File: src/rtl/cfg_pkg.sv
// Shared types and constants for the configuration stream loader.
package cfg_pkg;

  typedef enum logic [2:0] {
    ST_IDLE  = 3'd0,
    ST_LOAD  = 3'd1,
    ST_CHECK = 3'd2,
    ST_DONE  = 3'd3,
    ST_ERR   = 3'd4
  } loader_state_e;

  localparam logic [32:0] CFG_SYNC_WORD = 33'h0_A5C3_5A3C;

  // Position of each fabric block within the configuration image.
  localparam int unsigned IDX_SELECT = 0;
  localparam int unsigned IDX_LTA    = 1;
  localparam int unsigned IDX_SB_ABC = 2;
  localparam int unsigned IDX_SB_D   = 3;
  localparam int unsigned IDX_LT0    = 4;
  localparam int unsigned IDX_SB_E0  = 12;
  localparam int unsigned IDX_SB_E1  = 13;

endpackage

File: src/rtl/cfg_shadow_rf.sv
// Shadow copy of every configuration word written to the fabric, with a
// registered readback port (1-cycle latency, out-of-range index reads 0).
module cfg_shadow_rf #(
  parameter int DATA_W    = 33,
  parameter int NUM_WORDS = 14,
  parameter int ADDR_W    = 4
) (
  input  logic              clock,
  input  logic              clear,
  input  logic              we,
  input  logic [ADDR_W-1:0] waddr,
  input  logic [DATA_W-1:0] wdata,
  input  logic [ADDR_W-1:0] rb_addr,
  output logic [DATA_W-1:0] rb_data
);

  localparam logic [ADDR_W:0] NW = (ADDR_W+1)'(NUM_WORDS);

  logic [DATA_W-1:0] mem_q [NUM_WORDS];
  logic [DATA_W-1:0] mem_d [NUM_WORDS];
  logic [DATA_W-1:0] rb_data_q, rb_data_d;

  always_comb begin
    mem_d     = mem_q;
    rb_data_d = '0;
    if (we && ({1'b0, waddr} < NW)) mem_d[waddr] = wdata;
    if ({1'b0, rb_addr} < NW) rb_data_d = mem_q[rb_addr];
  end

  always_ff @(posedge clock or negedge clear) begin
    if (!clear) begin
      for (int i = 0; i < NUM_WORDS; i++) mem_q[i] <= '0;
      rb_data_q <= '0;
    end else begin
      mem_q     <= mem_d;
      rb_data_q <= rb_data_d;
    end
  end

  assign rb_data = rb_data_q;

endmodule

File: src/rtl/cfg_stream_loader.sv
// Loads a sync/data/checksum word stream into the fabric configuration bus and
// enables the fabric only after a checksum-verified image. Optional readback
// shadow under CFG_STREAM_LOADER_READBACK_EN.
module cfg_stream_loader
  import cfg_pkg::*;
#(
  parameter int DATA_W    = 33,
  parameter int NUM_WORDS = 14,
  parameter int ADDR_W    = 4,
  parameter logic [DATA_W-1:0] SYNC_WORD = DATA_W'(CFG_SYNC_WORD)
) (
  input  logic              clock,
  input  logic              clear,
  input  logic              in_valid,
  input  logic [DATA_W-1:0] in_data,
  output logic              in_ready,
  output logic              cfg_we,
  output logic [ADDR_W-1:0] cfg_addr,
  output logic [DATA_W-1:0] cfg_data,
`ifdef CFG_STREAM_LOADER_READBACK_EN
  input  logic [ADDR_W-1:0] rb_addr,
  output logic [DATA_W-1:0] rb_data,
`endif
  output logic              fabric_en,
  output logic              done,
  output logic              error
);

  localparam logic [ADDR_W-1:0] LAST_IDX = ADDR_W'(NUM_WORDS - 1);

  loader_state_e     state_q, state_d;
  logic [ADDR_W-1:0] count_q, count_d;
  logic [DATA_W-1:0] csum_q, csum_d;
  logic              in_ready_q, in_ready_d;
  logic              cfg_we_q, cfg_we_d;
  logic [ADDR_W-1:0] cfg_addr_q, cfg_addr_d;
  logic [DATA_W-1:0] cfg_data_q, cfg_data_d;
  logic              xfer;
  logic              is_sync;

  assign xfer    = in_valid & in_ready_q;
  assign is_sync = (in_data == SYNC_WORD);

  always_comb begin
    state_d    = state_q;
    count_d    = count_q;
    csum_d     = csum_q;
    in_ready_d = 1'b1;
    cfg_we_d   = 1'b0;
    cfg_addr_d = cfg_addr_q;
    cfg_data_d = cfg_data_q;
    case (state_q)
      ST_IDLE, ST_DONE, ST_ERR: begin
        if (xfer && is_sync) begin
          state_d = ST_LOAD;
          count_d = '0;
          csum_d  = '0;
        end
      end
      ST_LOAD: begin
        // Sync word is ordinary payload here; only the count ends the image.
        if (xfer) begin
          cfg_we_d   = 1'b1;
          cfg_addr_d = count_q;
          cfg_data_d = in_data;
          csum_d     = csum_q ^ in_data;
          if (count_q == LAST_IDX) begin
            state_d = ST_CHECK;
            count_d = '0;
          end else begin
            count_d = count_q + 1'b1;
          end
        end
      end
      ST_CHECK: begin
        if (xfer) state_d = (in_data == csum_q) ? ST_DONE : ST_ERR;
      end
      default: state_d = ST_IDLE;
    endcase
  end

  // in_ready is a flop so it stays low for the whole reset and the first edge.
  always_ff @(posedge clock or negedge clear) begin
    if (!clear) begin
      state_q    <= ST_IDLE;
      count_q    <= '0;
      csum_q     <= '0;
      in_ready_q <= 1'b0;
      cfg_we_q   <= 1'b0;
      cfg_addr_q <= '0;
      cfg_data_q <= '0;
    end else begin
      state_q    <= state_d;
      count_q    <= count_d;
      csum_q     <= csum_d;
      in_ready_q <= in_ready_d;
      cfg_we_q   <= cfg_we_d;
      cfg_addr_q <= cfg_addr_d;
      cfg_data_q <= cfg_data_d;
    end
  end

  assign in_ready  = in_ready_q;
  assign cfg_we    = cfg_we_q;
  assign cfg_addr  = cfg_addr_q;
  assign cfg_data  = cfg_data_q;
  assign fabric_en = (state_q == ST_DONE);
  assign done      = (state_q == ST_DONE);
  assign error     = (state_q == ST_ERR);

`ifdef CFG_STREAM_LOADER_READBACK_EN
  cfg_shadow_rf #(
    .DATA_W    (DATA_W),
    .NUM_WORDS (NUM_WORDS),
    .ADDR_W    (ADDR_W)
  ) u_shadow (
    .clock   (clock),
    .clear   (clear),
    .we      (cfg_we_q),
    .waddr   (cfg_addr_q),
    .wdata   (cfg_data_q),
    .rb_addr (rb_addr),
    .rb_data (rb_data)
  );
`endif

endmodule

File: config.mk
export PLATFORM = ihp-sg13g2
export DESIGN_NAME = cfg_stream_loader
export DESIGN_NICKNAME = d
export VERILOG_FILES = /design/src/rtl/cfg_pkg.sv /design/src/rtl/cfg_shadow_rf.sv /design/src/rtl/cfg_stream_loader.sv
export SDC_FILE = /design/constraint.sdc
export NUM_CORES = 1
export LEC_CHECK = 0
export ABC_AREA = 1
export BUFFER_PORTS_ARGS = -buffer_cell sg13g2_buf_2
export CORE_ASPECT_RATIO = 0.7
export CORE_MARGIN = 25
export CORE_UTILIZATION = 55
export CTS_CLUSTER_SIZE = 8
export DETAILED_ROUTE_END_ITERATION = 10
export HOLD_SLACK_MARGIN = 0.03
export PLACE_DENSITY = 0.81
export RECOVER_POWER = 100
export SLEW_MARGIN = 20
export SYNTH_ARGS = -nofsm -noshare
export SYNTH_HDL_FRONTEND = slang
export SYNTH_SLANG_ARGS = --single-unit
File: constraint.sdc
create_clock -name clock -period 1.35 [get_ports clock]
set_clock_uncertainty 0.1 [all_clocks]
set_input_delay 0.2025 -clock clock [delete_from_list [all_inputs] [get_ports clock]]
set_output_delay 0.2025 -clock clock [all_outputs]
set_load 0.02 [all_outputs]
File: ihp-sg13g2_excerpts/config.mk
# From ihp-sg13g2/config.mk (excerpt)
# The design's config.mk overrides what is set with ?=.
export DONT_USE_CELLS += \
sg13g2_lgcp_1 \
sg13g2_sighold \
sg13g2_slgcp_1 \
sg13g2_dfrbp_2
export IO_PLACER_V ?= Metal2
export IO_PLACER_H ?= Metal3
export MIN_ROUTING_LAYER    ?= Metal2
export MAX_ROUTING_LAYER    ?= Metal5
File: ihp-sg13g2_excerpts/tech.lef
# From ihp-sg13g2/lef/sg13g2_tech.lef (excerpt)
LAYER Metal2
  TYPE ROUTING ;
  DIRECTION VERTICAL ;
  PITCH 0.48 ;
  WIDTH 0.20 ;
END Metal2
LAYER Metal3
  TYPE ROUTING ;
  DIRECTION HORIZONTAL ;
  PITCH 0.42 ;
  WIDTH 0.20 ;
END Metal3
LAYER Metal4
  TYPE ROUTING ;
  DIRECTION VERTICAL ;
  PITCH 0.48 ;
  WIDTH 0.20 ;
END Metal4
LAYER Metal5
  TYPE ROUTING ;
  DIRECTION HORIZONTAL ;
  PITCH 0.42 ;
  WIDTH 0.20 ;
END Metal5
# From ihp-sg13g2/lef/sg13g2_stdcell.lef (excerpt)
SITE CoreSite
  CLASS CORE ;
  SIZE 0.48 BY 3.78 ;
END CoreSite
File: ihp-sg13g2_excerpts/setRC.tcl
# From ihp-sg13g2/setRC.tcl (excerpt)
# kohm/um and pF/um, for estimates until the routed wires are extracted.
set_layer_rc -layer Metal2 -resistance 2.53519E-03 -capacitance 1.69121E-04
set_layer_rc -layer Metal3 -resistance 1.54329E-03 -capacitance 1.82832E-04
set_layer_rc -layer Metal4 -resistance 6.31424E-04 -capacitance 1.66454E-04
set_layer_rc -layer Metal5 -resistance 6.84051E-04 -capacitance 8.57431E-05
set_wire_rc -signal -resistance 2.07259E-03 -capacitance 1.73072E-04
set_wire_rc -clock -resistance 2.48603E-03 -capacitance 1.44812E-04
File: ihp-sg13g2_excerpts/cells.lib
/* Parts of the Liberty data used for synthesis and timing (excerpt, values as in the source). It
   holds, for a selection of cell families, the type with the most total area after synthesis (run
   1). It also covers part of the worst setup path after synthesis (run 1). Some of that path's arcs
   have their delay table, with only the index points near the path's slews and loads. Of an arc's
   conditions, only those that set its delay on the path are kept. Other cells, attributes and
   tables are omitted. */
/* ihp-sg13g2/lib/sg13g2_stdcell_typ_1p20V_25C.lib */
library (sg13g2_stdcell_typ_1p20V_25C) {
  delay_model : table_lookup;
  capacitive_load_unit (1,pf);
  leakage_power_unit : "1pW";
  time_unit : "1ns";
  voltage_unit : "1V";
  input_threshold_pct_fall : 50;
  input_threshold_pct_rise : 50;
  nom_temperature : 25;
  nom_voltage : 1.2;
  output_threshold_pct_fall : 50;
  output_threshold_pct_rise : 50;
  slew_lower_threshold_pct_fall : 20;
  slew_lower_threshold_pct_rise : 20;
  slew_upper_threshold_pct_fall : 80;
  slew_upper_threshold_pct_rise : 80;
  operating_conditions (sg13g2_stdcell_typ_1p20V_25C) {
    process : 1;
    temperature : 25;
    voltage : 1.2;
  }
  lu_table_template (TIMING_DELAY_7x7ds1) {
    variable_1 : input_net_transition;
    variable_2 : total_output_net_capacitance;
  }
  cell (sg13g2_a21o_1) {
    area : 12.7008;
    pin (X) {
      direction : "output";
      function : "((A1*A2)+B1)";
      timing () {
        related_pin : "A1";
        timing_sense : positive_unate;
        timing_type : combinational;
        when : "!B1";
        cell_fall (TIMING_DELAY_7x7ds1) {
          index_1 ("0.0186, 0.0966");
          index_2 ("0.001, 0.0234");
          values ( \
            "0.0920313, 0.15567", \
            "0.121914, 0.18623" \
          );
        }
      }
    }
    pin (A1) {
      direction : "input";
      capacitance : 0.00271758;
    }
    pin (A2) {
      direction : "input";
      capacitance : 0.00280734;
    }
    pin (B1) {
      direction : "input";
      capacitance : 0.00263163;
    }
  }
  cell (sg13g2_buf_4) {
    area : 14.5152;
    pin (X) {
      direction : "output";
      function : "A";
      timing () {
        related_pin : "A";
        timing_sense : positive_unate;
        timing_type : combinational;
        cell_fall (TIMING_DELAY_7x7ds1) {
          index_1 ("0.0186, 0.0966");
          index_2 ("0.001, 0.0936");
          values ( \
            "0.0624446, 0.126646", \
            "0.0998451, 0.165055" \
          );
        }
      }
    }
    pin (A) {
      direction : "input";
      capacitance : 0.00370215;
    }
  }
  cell (sg13g2_dfrbpq_1) {
    area : 48.9888;
    cell_leakage_power : 510.516;
    pin (Q) {
      direction : "output";
      function : "IQ";
      timing () {
        related_pin : "CLK";
        timing_sense : non_unate;
        timing_type : rising_edge;
        cell_rise (TIMING_DELAY_7x7ds1) {
          index_1 ("0.0186, 0.0966");
          index_2 ("0.0234, 0.039");
          values ( \
            "0.221556, 0.264872", \
            "0.259702, 0.303134" \
          );
        }
      }
    }
    pin (CLK) {
      direction : "input";
      capacitance : 0.00276968;
    }
    pin (D) {
      direction : "input";
      capacitance : 0.00141962;
    }
    pin (RESET_B) {
      direction : "input";
      capacitance : 0.00508666;
    }
    ff (IQ,IQN) {
      clear : "RESET_B'";
      clocked_on : "CLK";
      next_state : "D";
    }
  }
  cell (sg13g2_mux2_1) {
    area : 18.144;
    cell_leakage_power : 246.339;
    pin (X) {
      direction : "output";
      function : "(!S*A0)+(S*A1)";
    }
    pin (A0) {
      direction : "input";
      capacitance : 0.00278055;
    }
    pin (A1) {
      direction : "input";
      capacitance : 0.00288461;
    }
    pin (S) {
      direction : "input";
      capacitance : 0.00505031;
    }
  }
  cell (sg13g2_nand2_1) {
    area : 7.2576;
    cell_leakage_power : 81.2456;
    pin (Y) {
      direction : "output";
      function : "!(A*B)";
      timing () {
        related_pin : "B";
        timing_sense : negative_unate;
        timing_type : combinational;
        cell_fall (TIMING_DELAY_7x7ds1) {
          index_1 ("0.0186, 0.0966");
          index_2 ("0.001, 0.0234");
          values ( \
            "0.0350609, 0.128175", \
            "0.0596944, 0.16506" \
          );
        }
      }
    }
    pin (A) {
      direction : "input";
      capacitance : 0.00288593;
    }
    pin (B) {
      direction : "input";
      capacitance : 0.00297812;
    }
  }
  cell (sg13g2_nand2b_1) {
    area : 9.072;
    pin (Y) {
      direction : "output";
      function : "!(!A_N*B)";
      timing () {
        related_pin : "A_N";
        timing_sense : positive_unate;
        timing_type : combinational;
        cell_fall (TIMING_DELAY_7x7ds1) {
          index_1 ("0.0186, 0.0966");
          index_2 ("0.001, 0.0234, 0.039");
          values ( \
            "0.0626503, 0.158686, 0.222765", \
            "0.0948581, 0.191487, 0.25572" \
          );
        }
      }
    }
    pin (A_N) {
      direction : "input";
      capacitance : 0.00224218;
    }
    pin (B) {
      direction : "input";
      capacitance : 0.00302537;
    }
  }
  cell (sg13g2_nor2_1) {
    area : 7.2576;
    pin (Y) {
      direction : "output";
      function : "!(A+B)";
      timing () {
        related_pin : "A";
        timing_sense : negative_unate;
        timing_type : combinational;
        cell_rise (TIMING_DELAY_7x7ds1) {
          index_1 ("0.0186, 0.0966");
          index_2 ("0.001, 0.0234");
          values ( \
            "0.0419479, 0.172917", \
            "0.0656106, 0.20404" \
          );
        }
      }
    }
    pin (A) {
      direction : "input";
      capacitance : 0.00304068;
    }
    pin (B) {
      direction : "input";
      capacitance : 0.00291906;
    }
  }
  cell (sg13g2_nor2_2) {
    area : 10.8864;
    pin (Y) {
      direction : "output";
      function : "!(A+B)";
      timing () {
        related_pin : "B";
        timing_sense : negative_unate;
        timing_type : combinational;
        cell_rise (TIMING_DELAY_7x7ds1) {
          index_1 ("0.0186, 0.0966");
          index_2 ("0.001, 0.0234");
          values ( \
            "0.0310609, 0.0993172", \
            "0.0515849, 0.133242" \
          );
        }
      }
    }
    pin (A) {
      direction : "input";
      capacitance : 0.00580332;
    }
    pin (B) {
      direction : "input";
      capacitance : 0.00560432;
    }
  }
  cell (sg13g2_o21ai_1) {
    area : 9.072;
    cell_leakage_power : 126.64;
    pin (Y) {
      direction : "output";
      function : "!((A1+A2)*B1)";
    }
    pin (A1) {
      direction : "input";
      capacitance : 0.00337155;
    }
    pin (A2) {
      direction : "input";
      capacitance : 0.0033406;
    }
    pin (B1) {
      direction : "input";
      capacitance : 0.00320963;
    }
  }
  cell (sg13g2_xnor2_1) {
    area : 14.5152;
    cell_leakage_power : 194.767;
    pin (Y) {
      direction : "output";
      function : "!(A^B)";
    }
    pin (A) {
      direction : "input";
      capacitance : 0.00562179;
    }
    pin (B) {
      direction : "input";
      capacitance : 0.00508831;
    }
  }
}
Word-level counts from Yosys, hierarchy flattened. Cells that the tools add are included.

Register bits: 79. Output and inout port bits: 42. Input port bits: 36.

Equality and inequality tests: 11. Bitwise gates (word level): 2. Multiplexer cells: 15. $add $sub $neg: 1. Reductions and logical operators: 7.

Operator list (number): two-way mux 33 bit (2); case mux 33 bit (2 select lines) (1); equality test 33 x 32 -> 1 bit, second input constant (1); equality test 33 bit (1); XOR 33 bit (1); two-way mux 3 bit (5); two-way mux 4 bit (3); case mux 3 bit (3 select lines) (1); != test 2 bit, second input constant (4); case mux 4 bit (2 select lines) (1); equality test 3 x 2 -> 1 bit, second input constant (2); adder 4 x 1 -> 4 bit, second input constant (1); equality test 4 bit, second input constant (1); AND reduction 4 bit (1); equality test 3 x 1 -> 1 bit, second input constant (1); equality test 3 bit, second input constant (1); logical NOT 3 bit (1); AND reduction 3 bit (1); OR reduction 3 bit (1); two-way mux 1 bit (2); AND reduction 2 bit (1); nonzero test 2 bit (1); AND 1 bit (1); logical AND 1 bit (1).

Depth between registers and ports, before layout. Gate-level depths: netlist (run 1).

Word-level depth: 4. Gate-level depth with buffers: 10. Depth with buffers taken out: 10.

Worst setup path before layout (run 1). OpenSTA, ideal clock, no wires.

Kind: register to register. Start: register in_ready_q (netlist: in_ready). End: register count_q[0]. Slack: 0.217 ns. Library setup time: 0.119 ns. Data required time: 1.131 ns. Clock period less this slack: 1.133 ns. Arrival: 0.914 ns. Cell stages (with the launch flop): 9. Path through: dfrbpq_1 nand2_2 nand2b_1 nor2_1 nand2_1 nor2_2 a21oi_2 buf_4 a21o_1.

Word-level cells in the longest chain between the ends: 4.

Ends and longest elaborated chain: start: declaration (line cfg_stream_loader.sv:34) `logic in_ready_q, in_ready_d;`; start signal: assignment (line cfg_stream_loader.sv:96) `in_ready_q <= in_ready_d;`; AND 1 bit (*) (line cfg_stream_loader.sv:41) `assign xfer = in_valid & in_ready_q;`; logical AND 1 bit (line cfg_stream_loader.sv:54) `if (xfer && is_sync) begin`; != test 2 bit (no source line); AND reduction 3 bit (no source line) (*); end signal: assignment (line cfg_stream_loader.sv:94) `count_q <= count_d;`; end: declaration (line cfg_stream_loader.sv:32) `logic [ADDR_W-1:0] count_q, count_d;`.

Every way passes the cells marked *; elsewhere a longest branch is shown, timed or not. A chain may end at the register's enable or synchronous reset.

Worst setup path in the final report (run 1).
Start: input port in_data[18]. End: register csum_q[6].

Word-level cells in the longest chain between the ends: 4.

Ends and longest elaborated chain: start: declaration (line cfg_stream_loader.sv:15) `input logic [DATA_W-1:0] in_data,`; equality test 33 x 32 -> 1 bit (line cfg_stream_loader.sv:42) `assign is_sync = (in_data == SYNC_WORD);`; logical AND 1 bit (line cfg_stream_loader.sv:54); != test 2 bit (no source line); AND reduction 3 bit (no source line); end signal: assignment (line cfg_stream_loader.sv:95) `csum_q <= csum_d;`; end: declaration (line cfg_stream_loader.sv:33) `logic [DATA_W-1:0] csum_q, csum_d;`.

No other way between the ends.

The excerpt's cells in the synthesized netlist (run 1).
Instances and area: dfrbpq_1 (number 79, total area 3870.1 µm²); mux2_1 (number 29, total area 526.2 µm²); nand2_1 (number 64, total area 464.5 µm²); o21ai_1 (number 37, total area 335.7 µm²); xnor2_1 (number 22, total area 319.3 µm²); nor2_1 (number 41, total area 297.6 µm²); buf_4 (number 3, total area 43.5 µm²); nor2_2 (number 3, total area 32.7 µm²); nand2b_1 (number 3, total area 27.2 µm²); a21o_1 (number 1, total area 12.7 µm²); types not in the excerpt (14) (number 81, total area 783.8 µm²); all cells (number 363, total area 6713.3 µm²).

Worst setup path after synthesis (run 1), arc by arc. OpenSTA, ideal clock, no wires.

Kind: register to register. Clock arrival at the launching flip-flop: 0.0000 ns.

Arc by arc: dfrbpq_1 (timing arc CLK to Q, transitions rise to rise, input slew 0.0000 ns, fanout 2, load capacitance 0.0260 pF, cell delay 0.2195 ns); nand2_2 (timing arc B to Y, transitions rise to fall, input slew 0.1134 ns, fanout 3, load capacitance 0.0112 pF, cell delay 0.0862 ns); nand2b_1 (timing arc A_N to Y, transitions fall to fall, input slew 0.0546 ns, fanout 1, load capacitance 0.0031 pF, cell delay 0.0864 ns); nor2_1 (timing arc A to Y, transitions fall to rise, input slew 0.0353 ns, fanout 1, load capacitance 0.0031 pF, cell delay 0.0594 ns); nand2_1 (timing arc B to Y, transitions rise to fall, input slew 0.0508 ns, fanout 1, load capacitance 0.0055 pF, cell delay 0.0648 ns); nor2_2 (timing arc B to Y, transitions fall to rise, input slew 0.0537 ns, fanout 3, load capacitance 0.0117 pF, cell delay 0.0757 ns); a21oi_2 (timing arc A1 to Y, transitions rise to fall, input slew 0.0709 ns, fanout 7, load capacitance 0.0212 pF, cell delay 0.1020 ns); buf_4 (timing arc A to X, transitions fall to fall, input slew 0.0961 ns, fanout 10, load capacitance 0.0283 pF, cell delay 0.1188 ns); a21o_1 (timing arc A1 to X, transitions fall to fall, input slew 0.0385 ns, fanout 1, load capacitance 0.0014 pF, cell delay 0.1009 ns).

Arrival: 0.9138 ns. Data required time: 1.1311 ns. Slack: 0.2173 ns.

==> qor.tcl, run 1 <==
set qor(outcome) {finished with violations}
set qor(violations) {fanout limit}
set qor(track_usage_pct) 7.64
set qor(worstSetupStartpointType) {input port}
set qor(syn_nets) 399
set qor(netlist_top_cells_area) {sg13g2_dfrbpq_1 (58%), sg13g2_mux2_1 (7.8%), sg13g2_nand2_1 (6.9%)}
set qor(ys_types) 24
set qor(min-delay-start) {in_data[15]}
set qor(yosys_register_bits) 79
set qor(grt_setup_unrepaired) {yes}
set qor(grt_first_pass_wirelength_microns) 21900
set qor(final.period_utilization_pct) 97.8
set qor(max_transition_margin_pct) 89.6
set qor(post_route_setup_tns_ns) 0
set qor(max-vdd-ir-drop_uv) 6740
set qor(clk_latency_ns) 0.34
set qor(setup_viol_count_final) 0
set qor(report.final.hold_viol_count) 0
set qor(cts-htree-levels) 4
set qor(hold-path-cell-count) 4
set qor(worst_hold_path_type) {in -> reg}
set qor(clk_path_buf_depth) 2
set qor(standby_leakage_power_uw) 0.280
set qor(synth.avg_cell_area_sq_um) 18.5
set qor(timing.critical_path.fanout_max) 8
set qor(finalPower_uw) 5400
set qor(finalWeightedCongestion) 0.518
set qor(firstDrtPassIters) 4
set qor(synth_comb_area_leader) {simple AND/OR/NAND/NOR gates}
set qor(drive_gt1_share_pct) 14.6
set qor(xor_and_xnor_fraction_of_the_mapped_netlist_area_pct) 7.14
set qor(clockRootBuffer) {sg13g2_buf_4}
set qor(cap_violations) 0
set qor(floorplan.initialDensity_pct) 56.3
set qor(nFillCells) 544
set qor(route.vias.total) 2995
set qor(synth_cells) 363
set qor(routed_wirelength_microns) 14200
set qor(floorplan.rows) 24
set qor(antenna_found_initial) 0
set qor(cp_slowest_stage_delay_ns) 0.41
set qor(fmaxAchievable_ghz) 0.757
set qor(r2r_cells) 10
set qor(antenna_violating_nets_post_route) 0
set qor(hpwl_microns) 10600
set qor(netlist.top_cell.by_area) {sg13g2_dfrbpq_1}
set qor(top_library_cells_by_usage_in_the_layout_fill_and_taps_aside) {sg13g2_dfrbpq_1 (78), sg13g2_buf_1 (74), sg13g2_nand2_1 (63)}
set qor(die_width_microns) 182
set qor(tritoncts) {done}
set qor(die_area_sq_mm) 0.0259
set qor(synth.cell_area_sq_mm) 0.00671
set qor(tightest_slew_ns) 0.261
set qor(ff2ff_setup_slack_ns) 0.04
set qor(routed_wire_length_per_instance_microns) 27.9
set qor(port_buffers) 77
set qor(synth_compound_gate_area_share_pct) 7.57
set qor(synth_mux_area_share_pct) 7.84
set qor(1st_iter_drt_viols) 209
set qor(multi_input_comb_area_sq_mm) 0.00252
set qor(via_count_of_the_first_global_routing_pass) 3210
set qor(worst_r2r_endpoint) {csum_q[6]$_DFFE_PN0P_}
set qor(power_density_mw_per_mm2) 645
set qor(cts.reportedPaths.clkPinSlew_ns) 0.03
set qor(ys.warnings.count) 1
set qor(antenna_cells_inserted) 0
set qor(worst_r2r_startpoint) {state_q[0]$_DFFE_PN0P_}
set qor(synth_seq_area_share_pct) 57.6
set qor(post-route-drc-count) 0
set qor(fanout_violations) 1
set qor(layout_min_cycle_time_ns) 1.32
set qor(critPathRequiredTime_ns) 1.46
set qor(yosys.area_share.simple_pct) 14.5
set qor(fp.coreArea_sq_mm) 0.0119
set qor(worst_path_max_delay_cell) {sg13g2_dlygate4sd3_1}
set qor(path_common_cell) {sg13g2_nand2_1}
set qor(data_arrival_critical_path_ns) 1.43
set qor(synth_top_cell_area_share_pct) 57.6
set qor(clock_sink_count) 79
set qor(grt_start_max_net_pins) 17
set qor(final_common_cell) {sg13g2_dfrbpq_1}
set qor(taps) 0
set qor(die_h_microns) 142
set qor(crit_chain) {dlygate4sd3_1 > nor2_1 > nand2_1 > nor3_2 > nand2_1 > nor2_2 > a21oi_2 > buf_8 > nand2_1 > o21ai_1}
set qor(final-max-slew-violation-count) 0
set qor(hold_path_end) {cfg_data[15]$_DFFE_PN0P_}
set qor(register_area_sq_mm) 0.00387
set qor(routed_via_density) 5.90
set qor(numCtsBuffers) 17
set qor(overflow) 0
set qor(finish.net_count) 545
set qor(io-pin-count) 78
set qor(worst_setup_path_end_kind) {flip-flop}
set qor(timing_worst_setup_path_type) {in -> reg}
set qor(synthToLayoutAreaGrowth_pct) 24.6
## repair_timing
action	in CTS	in global routing
setup endpoints to repair	19	73
pin swaps	0	13
gates resized for setup	4	35
hold endpoints to repair	38	0
setup buffers	0	12
gates cloned	0	0
hold buffers	31	0
## worst max-delay path, delay by kind of cell
kind,cells,cell delay [ns]
simple gates,6,0.49
buf+inv,2,0.53
compound gates,2,0.20
## synthesized netlist by cell type
library cell	instances
sg13g2_buf_2	3
sg13g2_buf_4	3
sg13g2_a21oi_2	1
sg13g2_mux2_1	29
sg13g2_dfrbpq_1	79
sg13g2_nand2_2	3
sg13g2_a21o_1	1
sg13g2_buf_8	5
sg13g2_o21ai_1	37
sg13g2_nand2b_1	3
sg13g2_inv_2	3
sg13g2_nand2_1	64
sg13g2_nand3_1	6
sg13g2_xor2_1	11
sg13g2_a21oi_1	16
sg13g2_tiehi	1
sg13g2_buf_1	1
sg13g2_nor2_1	41
sg13g2_inv_1	24
sg13g2_nand4_1	1
sg13g2_nor2_2	3
sg13g2_nor3_1	3
sg13g2_nor2b_1	3
sg13g2_xnor2_1	22
## through the flow
| stage | instances | setup WS (ns) | instance area (sq um) | hold slack (ns) | util [%] |
|---|---|---|---|---|---|
| after floorplan | 363 | 0.217 | 6710 | 0.175 | - |
| after global placement | 466 | -0.0334 | 7550 | 0.185 | 63.3 |
| after detailed placement | 466 | -0.0402 | 7550 | 0.191 | 63.3 |
| after CTS | 515 | 0.00772 | 8460 | 0.0381 | 70.9 |
| after global routing | 508 | -0.0454 | 8360 | 0.0379 | 70.1 |
| final | 508 | 0.0292 | 8360 | 0.0546 | 70.1 |
## flip-flops by register name, indices dropped and copies added (netlist names)
name / count
csum_q: 33
cfg_data: 33
cfg_addr: 4
cfg_we: 1
in_ready: 1
count_q: 4
state_q: 3
## final cells by class
type | count | area share [%]
Clock buffer | 17 | 4.69
Clock inverter | 1 | 0.0651
Inverter | 27 | 1.93
Multi-Input combinational cell | 244 | 30.2
Sequential cell | 79 | 46.3
Tie cell | 1 | 0.0868
Timing Repair Buffer | 139 | 16.8
## power breakdown
group | internal [uW] | switching [uW]
clock network | 895 | 597
registers | 3370 | 66.7
logic | 207 | 262
## routing by layer
| metal | share of wire [%] | up-vias | routed length (microns) | global-route usage [%] |
|---|---|---|---|---|
| Metal5 | 0 | - | 0 | 0 |
| Metal4 | 3.9 | 0 | 554 | 0 |
| Metal3 | 47 | 86 | 6620 | 12.8 |
| Metal2 | 49 | 1380 | 7000 | 18.5 |
| Metal1 | - | 1529 | - | - |
## worst max path at each step
stage	end	slack (ns)	from
after floorplan	count_q[0]$_DFFE_PN0P_	0.22	in_ready$_DFF_PN0_
after global placement	cfg_data[26]$_DFFE_PN0P_	-0.03	state_q[2]$_DFFE_PN0P_
after detailed placement	cfg_data[30]$_DFFE_PN0P_	-0.04	state_q[2]$_DFFE_PN0P_
after CTS	state_q[2]$_DFFE_PN0P_	0.008	in_data[30]
after global routing	csum_q[6]$_DFFE_PN0P_	-0.05	state_q[0]$_DFFE_PN0P_
final	csum_q[6]$_DFFE_PN0P_	0.03	in_data[18]
## cells by family after synthesis
| kind of cell | count (synthesis) |
|---|---|
| compound gates | 55 |
| xor+xnor | 33 |
| buf+inv | 39 |
| flops | 79 |
| mux | 29 |
| other cells | 1 |
| simple gates | 127 |
(Power assumes the default switching activity.)
==> inputs of run 2 (changes only) <==
--- a/config.mk
+++ b/config.mk
@@ -14,7 +14,6 @@
 export DETAILED_ROUTE_END_ITERATION = 10
 export HOLD_SLACK_MARGIN = 0.03
 export PLACE_DENSITY = 0.81
-export RECOVER_POWER = 100
 export SLEW_MARGIN = 20
 export SYNTH_ARGS = -nofsm -noshare
 export SYNTH_HDL_FRONTEND = slang
==> qor.tcl, run 2 (same netlist as run 1, synthesis figures left out) <==
set qor(finalPower_uw) 5410
set qor(floorplan.rows) 24
set qor(1st_iter_drt_viols) 242
set qor(crit_buf_inv) 4
set qor(ff2ff_setup_slack_ns) 0.04
set qor(cts.reportedPaths.clkPinSlew_ns) 0.03
set qor(top_library_cells_by_usage_in_the_layout_fill_and_taps_aside) {sg13g2_dfrbpq_1 (78), sg13g2_buf_2 (67), sg13g2_nand2_1 (63)}
set qor(report.final.hold_viol_count) 0
set qor(power.share.sequential_pct) 63.5
set qor(metal3_wirelength_microns) 6630
set qor(total_placed_instance_area_sq_mm) 0.00755
set qor(via_count_of_the_first_global_routing_pass) 3210
set qor(grt_setup_unrepaired) {yes}
set qor(routed_wirelength_microns) 14200
set qor(fmaxAchievable_ghz) 0.764
set qor(hold_path_end) {cfg_data[15]$_DFFE_PN0P_}
set qor(worst_setup_path_end_kind) {flip-flop}
set qor(setup_viol_count_final) 0
set qor(internal_power_uw) 4490
set qor(path_common_cell) {sg13g2_nor2_2}
set qor(layout_min_cycle_time_ns) 1.31
set qor(tightest_slew_ns) 0.255
set qor(critPathRequiredTime_ns) 1.46
set qor(cap_violations) 0
set qor(firstDrtPassIters) 4
set qor(grt_start_max_net_pins) 17
set qor(clockPowerShare_pct) 27.6
set qor(final-max-slew-violation-count) 0
set qor(wl_metal4_microns) 528
set qor(max-vdd-ir-drop_uv) 6550
set qor(standby_leakage_power_uw) 0.282
set qor(worstSetupStartpointType) {flip-flop}
set qor(worst_path_max_delay_cell) {sg13g2_dfrbpq_1}
set qor(worst_r2r_endpoint) {csum_q[6]$_DFFE_PN0P_}
set qor(finalWeightedCongestion) 0.518
set qor(taps) 0
set qor(hpwl_microns) 10600
set qor(max_transition_margin_pct) 89.8
set qor(route.vias.total) 2989
set qor(top_layer_used) {Metal4}
set qor(cts-htree-levels) 4
set qor(worst_r2r_startpoint) {state_q[0]$_DFFE_PN0P_}
set qor(port_buffers) 77
set qor(logic_pwr_share_pct) 9.0
set qor(violations) {fanout limit}
set qor(dpl.cell_count) 466
set qor(die_width_microns) 182
set qor(clk_path_buf_depth) 2
set qor(clockRootBuffer) {sg13g2_buf_4}
set qor(timing.critical_path.fanout_max) 8
set qor(final.period_utilization_pct) 96.9
set qor(antenna_found_initial) 0
set qor(critical_path.top_delay_family) {buffers and inverters}
set qor(finish.instance_area_sq_mm) 0.00844
set qor(die_h_microns) 142
set qor(timing_worst_setup_path_type) {reg -> reg}
set qor(p_sw_share_pct) 17.1
set qor(floorplan.initialDensity_pct) 56.3
set qor(fp.coreArea_sq_mm) 0.0119
set qor(hold-path-cell-count) 4
set qor(data_arrival_critical_path_ns) 1.42
set qor(cp_slowest_stage_delay_ns) 0.22
set qor(routed_via_density) 5.88
set qor(min-delay-start) {in_data[15]}
set qor(r2r_cells) 10
set qor(synthToLayoutAreaGrowth_pct) 25.7
set qor(finish.net_count) 545
set qor(antenna_violating_nets_post_route) 0
set qor(io-pin-count) 78
set qor(antenna_cells_inserted) 0
set qor(crit_chain) {nand2_2 > nor2_2 > inv_2 > nor2_2 > buf_2 > buf_1 > a21oi_2 > buf_8 > nand2_1 > o21ai_1}
set qor(grt_first_pass_wirelength_microns) 21900
set qor(drive_gt1_share_pct) 22.8
set qor(finalCoreUtilization_pct) 70.7
set qor(overflow) 0
set qor(track_usage_pct) 7.64
set qor(fanout_violations) 1
set qor(tritoncts) {done}
set qor(clk_latency_ns) 0.33
set qor(clock_sink_count) 79
set qor(outcome) {finished with violations}
set qor(final-instance-count-excl-fill) 508
set qor(die_area_sq_mm) 0.0259
set qor(post-route-drc-count) 0
set qor(routed_wire_length_per_instance_microns) 27.9
set qor(worst_hold_path_type) {in -> reg}
set qor(power_density_mw_per_mm2) 641
set qor(power.switching_uw) 925
set qor(wl_metal2_microns) 7020
set qor(numCtsBuffers) 17
set qor(final_common_cell) {sg13g2_dfrbpq_1}
## run 2: cell count changes in the layout (fill, tap and decap cells not counted)
cell / previous run / this run
sg13g2_buf_1: 74 / 32
sg13g2_buf_2: 25 / 67
## run 2: area by class of cell
| type | instances | area (sq um) |
|---|---|---|
| timing repair buffer | 139 | 1480 |
| clock buffer | 17 | 392 |
| multi-input combinational | 244 | 2520 |
| tie | 1 | 7.26 |
| clock inverter | 1 | 5.44 |
| fill | 519 | 3490 |
| sequential | 79 | 3870 |
| inverter | 27 | 161 |
## run 2: what timing repair did
action,CTS,global route
setup endpoints to repair,19,73
setup buffers,0,12
resized for setup,4,35
endpoints found under the hold margin,38,0
hold buffers,31,0
pin swaps,0,13
## run 2: layer usage
layer   track usage [%]  vias to the layer above
Metal3             12.8                       84
Metal5                0                        -
Metal4                0                        0
Metal2             18.5                     1378
Metal1                -                     1527
## run 2: worst max path at each step
stage | slack [ns] | cells after the start | endpoint | startpoint
6_report | 0.04 | 10 | csum_q[6]$_DFFE_PN0P_ | state_q[0]$_DFFE_PN0P_
5_1_grt | -0.05 | 10 | csum_q[6]$_DFFE_PN0P_ | state_q[0]$_DFFE_PN0P_
4_1_cts | 0.008 | 11 | state_q[2]$_DFFE_PN0P_ | in_data[30]
3_5_place_dp | -0.04 | 8 | cfg_data[30]$_DFFE_PN0P_ | state_q[2]$_DFFE_PN0P_
3_3_place_gp | -0.03 | 9 | cfg_data[26]$_DFFE_PN0P_ | state_q[2]$_DFFE_PN0P_
2_1_floorplan | 0.22 | 8 | count_q[0]$_DFFE_PN0P_ | in_ready$_DFF_PN0_
## run 2: worst reg2reg max path: stages, from the launching register on
cell and delay (ns):
sg13g2_dfrbpq_1 0.22, sg13g2_nand2_2 0.09, sg13g2_nor2_2 0.13, sg13g2_inv_2 0.05, sg13g2_nor2_2 0.09, sg13g2_buf_2 0.12
sg13g2_buf_1 0.08, sg13g2_a21oi_2 0.06, sg13g2_buf_8 0.12, sg13g2_nand2_1 0.05, sg13g2_o21ai_1 0.06
## run 2: power groups by stage
stage | logic, uW | clock network, uW | registers (uW)
final | 487 | 1490 | 3430
after global routing | 540 | 1600 | 3450
after CTS | 508 | 1500 | 3440
after detailed placement | 450 | 0 | 3470
after global placement | 440 | 0 | 3460
after floorplan | 189 | 0 | 3500
## run 2: through the flow
stage	setup TNS (ns)	setup slack, ns	hold slack (ns)
2_1_floorplan	0	0.217	0.175
3_3_place_gp	-0.114	-0.0334	0.185
3_5_place_dp	-0.353	-0.0402	0.191
4_1_cts	0	0.00772	0.0381
5_1_grt	-0.469	-0.0454	0.0379
6_report	0	0.0416	0.0486
==> inputs of run 3 (changes only) <==
--- a/config.mk
+++ b/config.mk
@@ -7,13 +7,15 @@
 export LEC_CHECK = 0
 export ABC_AREA = 1
 export BUFFER_PORTS_ARGS = -buffer_cell sg13g2_buf_2
+export CELL_PAD_IN_SITES_DETAIL_PLACEMENT = 1
+export CELL_PAD_IN_SITES_GLOBAL_PLACEMENT = 1
 export CORE_ASPECT_RATIO = 0.7
 export CORE_MARGIN = 25
-export CORE_UTILIZATION = 55
+export CORE_UTILIZATION = 40
 export CTS_CLUSTER_SIZE = 8
 export DETAILED_ROUTE_END_ITERATION = 10
 export HOLD_SLACK_MARGIN = 0.03
-export PLACE_DENSITY = 0.81
+export PLACE_DENSITY_LB_ADDON = 0.1
 export SLEW_MARGIN = 20
 export SYNTH_ARGS = -nofsm -noshare
 export SYNTH_HDL_FRONTEND = slang
==> constraint.sdc (replaced) <==
create_clock -name clock -period 1.2 [get_ports clock]
set_clock_uncertainty 0.1 [all_clocks]
set_input_delay 0.18 -clock clock [delete_from_list [all_inputs] [get_ports clock]]
set_output_delay 0.18 -clock clock [all_outputs]
set_load 0.02 [all_outputs]
==> qor.tcl, run 3 (same netlist as run 1, synthesis figures left out) <==
set qor(cts-htree-levels) 4
set qor(fin_hold_ws_ns) 0.0395
set qor(routed_wirelength_microns) 15900
set qor(clock_sink_count) 79
set qor(synthToLayoutAreaGrowth_pct) 40.2
set qor(fanout_violations) 1
set qor(metal3_wirelength_microns) 7550
set qor(ff2ff_setup_slack_ns) -0.004
set qor(worstSetupStartpointType) {flip-flop}
set qor(die_area_sq_mm) 0.0324
set qor(finalPower_uw) 7360
set qor(max-vdd-ir-drop_uv) 8720
set qor(route.vias.total) 3071
set qor(finish.net_count) 595
set qor(floorplan.initialDensity_pct) 41.2
set qor(die_h_microns) 158
set qor(routed_via_density) 5.50
set qor(via_count_of_the_first_global_routing_pass) 3471
set qor(cts.reportedPaths.clkPinSlew_ns) 0.03
set qor(worst_hold_path_type) {in -> async}
set qor(finalWeightedCongestion) 0.511
set qor(routed_wire_length_per_instance_microns) 28.5
set qor(clk_path_buf_depth) 2
set qor(multi_input_comb_area_sq_mm) 0.00259
set qor(tritoncts) {done}
set qor(wl_metal4_microns) 21
set qor(report.final.hold_viol_count) 0
set qor(clockRootBuffer) {sg13g2_buf_8}
set qor(port_buffers) 77
set qor(outcome) {finished with violations}
set qor(grt_setup_unrepaired) {yes}
set qor(antenna_found_initial) 0
set qor(firstDrtPassIters) 3
set qor(worst_setup_path_end_kind) {flip-flop}
set qor(dpl.cell_count) 528
set qor(wl_metal2_microns) 8340
set qor(floorplan.rows) 28
set qor(top_library_cells_by_usage_in_the_layout_fill_and_taps_aside) {sg13g2_buf_2 (96), sg13g2_dfrbpq_1 (76), sg13g2_buf_1 (64)}
set qor(post_route_setup_tns_ns) -0.00363
set qor(hpwl_microns) 12300
set qor(clk_latency_ns) 0.29
set qor(timing_worst_setup_path_type) {reg -> reg}
set qor(worst_r2r_startpoint) {state_q[2]$_DFFE_PN0P_}
set qor(worst_r2r_endpoint) {csum_q[15]$_DFFE_PN0P_}
set qor(fmaxAchievable_ghz) 0.831
set qor(cap_violations) 0
set qor(fp.coreArea_sq_mm) 0.0163
set qor(layout_min_cycle_time_ns) 1.20
set qor(violations) {fanout limit, setup timing}
set qor(r2r_cells) 10
set qor(io-pin-count) 78
set qor(critPathRequiredTime_ns) 1.26
set qor(drive_gt1_share_pct) 31.0
set qor(antenna_violating_nets_post_route) 0
set qor(final_common_cell) {sg13g2_buf_2}
set qor(numCtsBuffers) 17
set qor(final-instance-count-excl-fill) 558
set qor(tightest_slew_ns) 0.234
set qor(finalCoreUtilization_pct) 57.7
set qor(setup_viol_count_final) 1
set qor(power_density_mw_per_mm2) 782
set qor(overflow) 0
set qor(final.period_utilization_pct) 100
set qor(postLayoutSetupSlackWorst_ns) -0.00363
set qor(data_arrival_critical_path_ns) 1.27
set qor(max_transition_margin_pct) 90.7
set qor(register_area_sq_mm) 0.00388
set qor(antenna_cells_inserted) 0
set qor(die_width_microns) 205
set qor(final-max-slew-violation-count) 0
set qor(taps) 0
set qor(standby_leakage_power_uw) 0.454
set qor(grt_first_pass_wirelength_microns) 24400
set qor(1st_iter_drt_viols) 98
set qor(grt_start_max_net_pins) 17
set qor(timing.critical_path.fanout_max) 8
set qor(track_usage_pct) 6.84
set qor(nFillCells) 1045
set qor(post-route-drc-count) 0
run 3: cell types whose count changed in the layout (fill, tap and decap cells not counted), sizes merged:
cell         change
buf             +71
dlygate4sd2     -14
dlygate4sd3      -7
run 3: what timing repair did:
item	CTS	global route
hold buffers	10	0
setup buffers	1	1
hold endpoints to repair	10	0
endpoints found under the setup margin	24	59
pin swaps	4	5
resized for setup	16	36
run 3: critical path: stages, from the launching register on:
cell	delay, ns
sg13g2_dfrbpq_2	0.19
sg13g2_inv_2	0.04
sg13g2_nand2_2	0.06
sg13g2_nor2_2	0.08
sg13g2_inv_2	0.04
sg13g2_nor2_2	0.14
sg13g2_buf_8	0.13
sg13g2_a21oi_2	0.07
sg13g2_buf_8	0.13
sg13g2_nand2_2	0.03
sg13g2_o21ai_1	0.06
run 3: cell type report:
cell class | count | share of cell area [%]
sequential | 79 | 41.2
multi-input combinational | 244 | 27.5
timing repair buffer | 189 | 21.6
clock buffer | 17 | 7.96
inverter | 27 | 1.70
tie | 1 | 0.0771
clock inverter | 1 | 0.0578
run 3: through the flow:
step                      worst slack, ns  cell area [sq um]
after global placement             -0.215               8160
after global routing              -0.0905               9410
final                            -0.00363               9410
after floorplan                    0.0673               6710
after CTS                         0.00287               9160
after detailed placement           -0.229               8160
run 3: layer usage:
layer	track usage [%]	part of all wire [%]
Metal2	16.2	52
Metal3	11.7	47
Metal4	0	0.13
Metal5	0	0
run 3: worst max path at each step:
| stage | depth (start not counted) | end | from | slack, ns |
|---|---|---|---|---|
| final | 10 | csum_q[15]$_DFFE_PN0P_ | state_q[2]$_DFFE_PN0P_ | -0.004 |
| after floorplan | 8 | count_q[0]$_DFFE_PN0P_ | in_ready$_DFF_PN0_ | 0.07 |
| after CTS | 8 | cfg_data[30]$_DFFE_PN0P_ | state_q[2]$_DFFE_PN0P_ | 0.003 |
| after detailed placement | 11 | state_q[0]$_DFFE_PN0P_ | in_data[23] | -0.23 |
| after global routing | 8 | csum_q[15]$_DFFE_PN0P_ | state_q[1]$_DFFE_PN0P_ | -0.09 |
| after global placement | 11 | csum_q[18]$_DFFE_PN0P_ | in_data[23] | -0.21 |
run 3: report_power, final:
group	switching (uW)	internal, uW
registers	76.3	3800
clock network	864	2000
logic	324	302
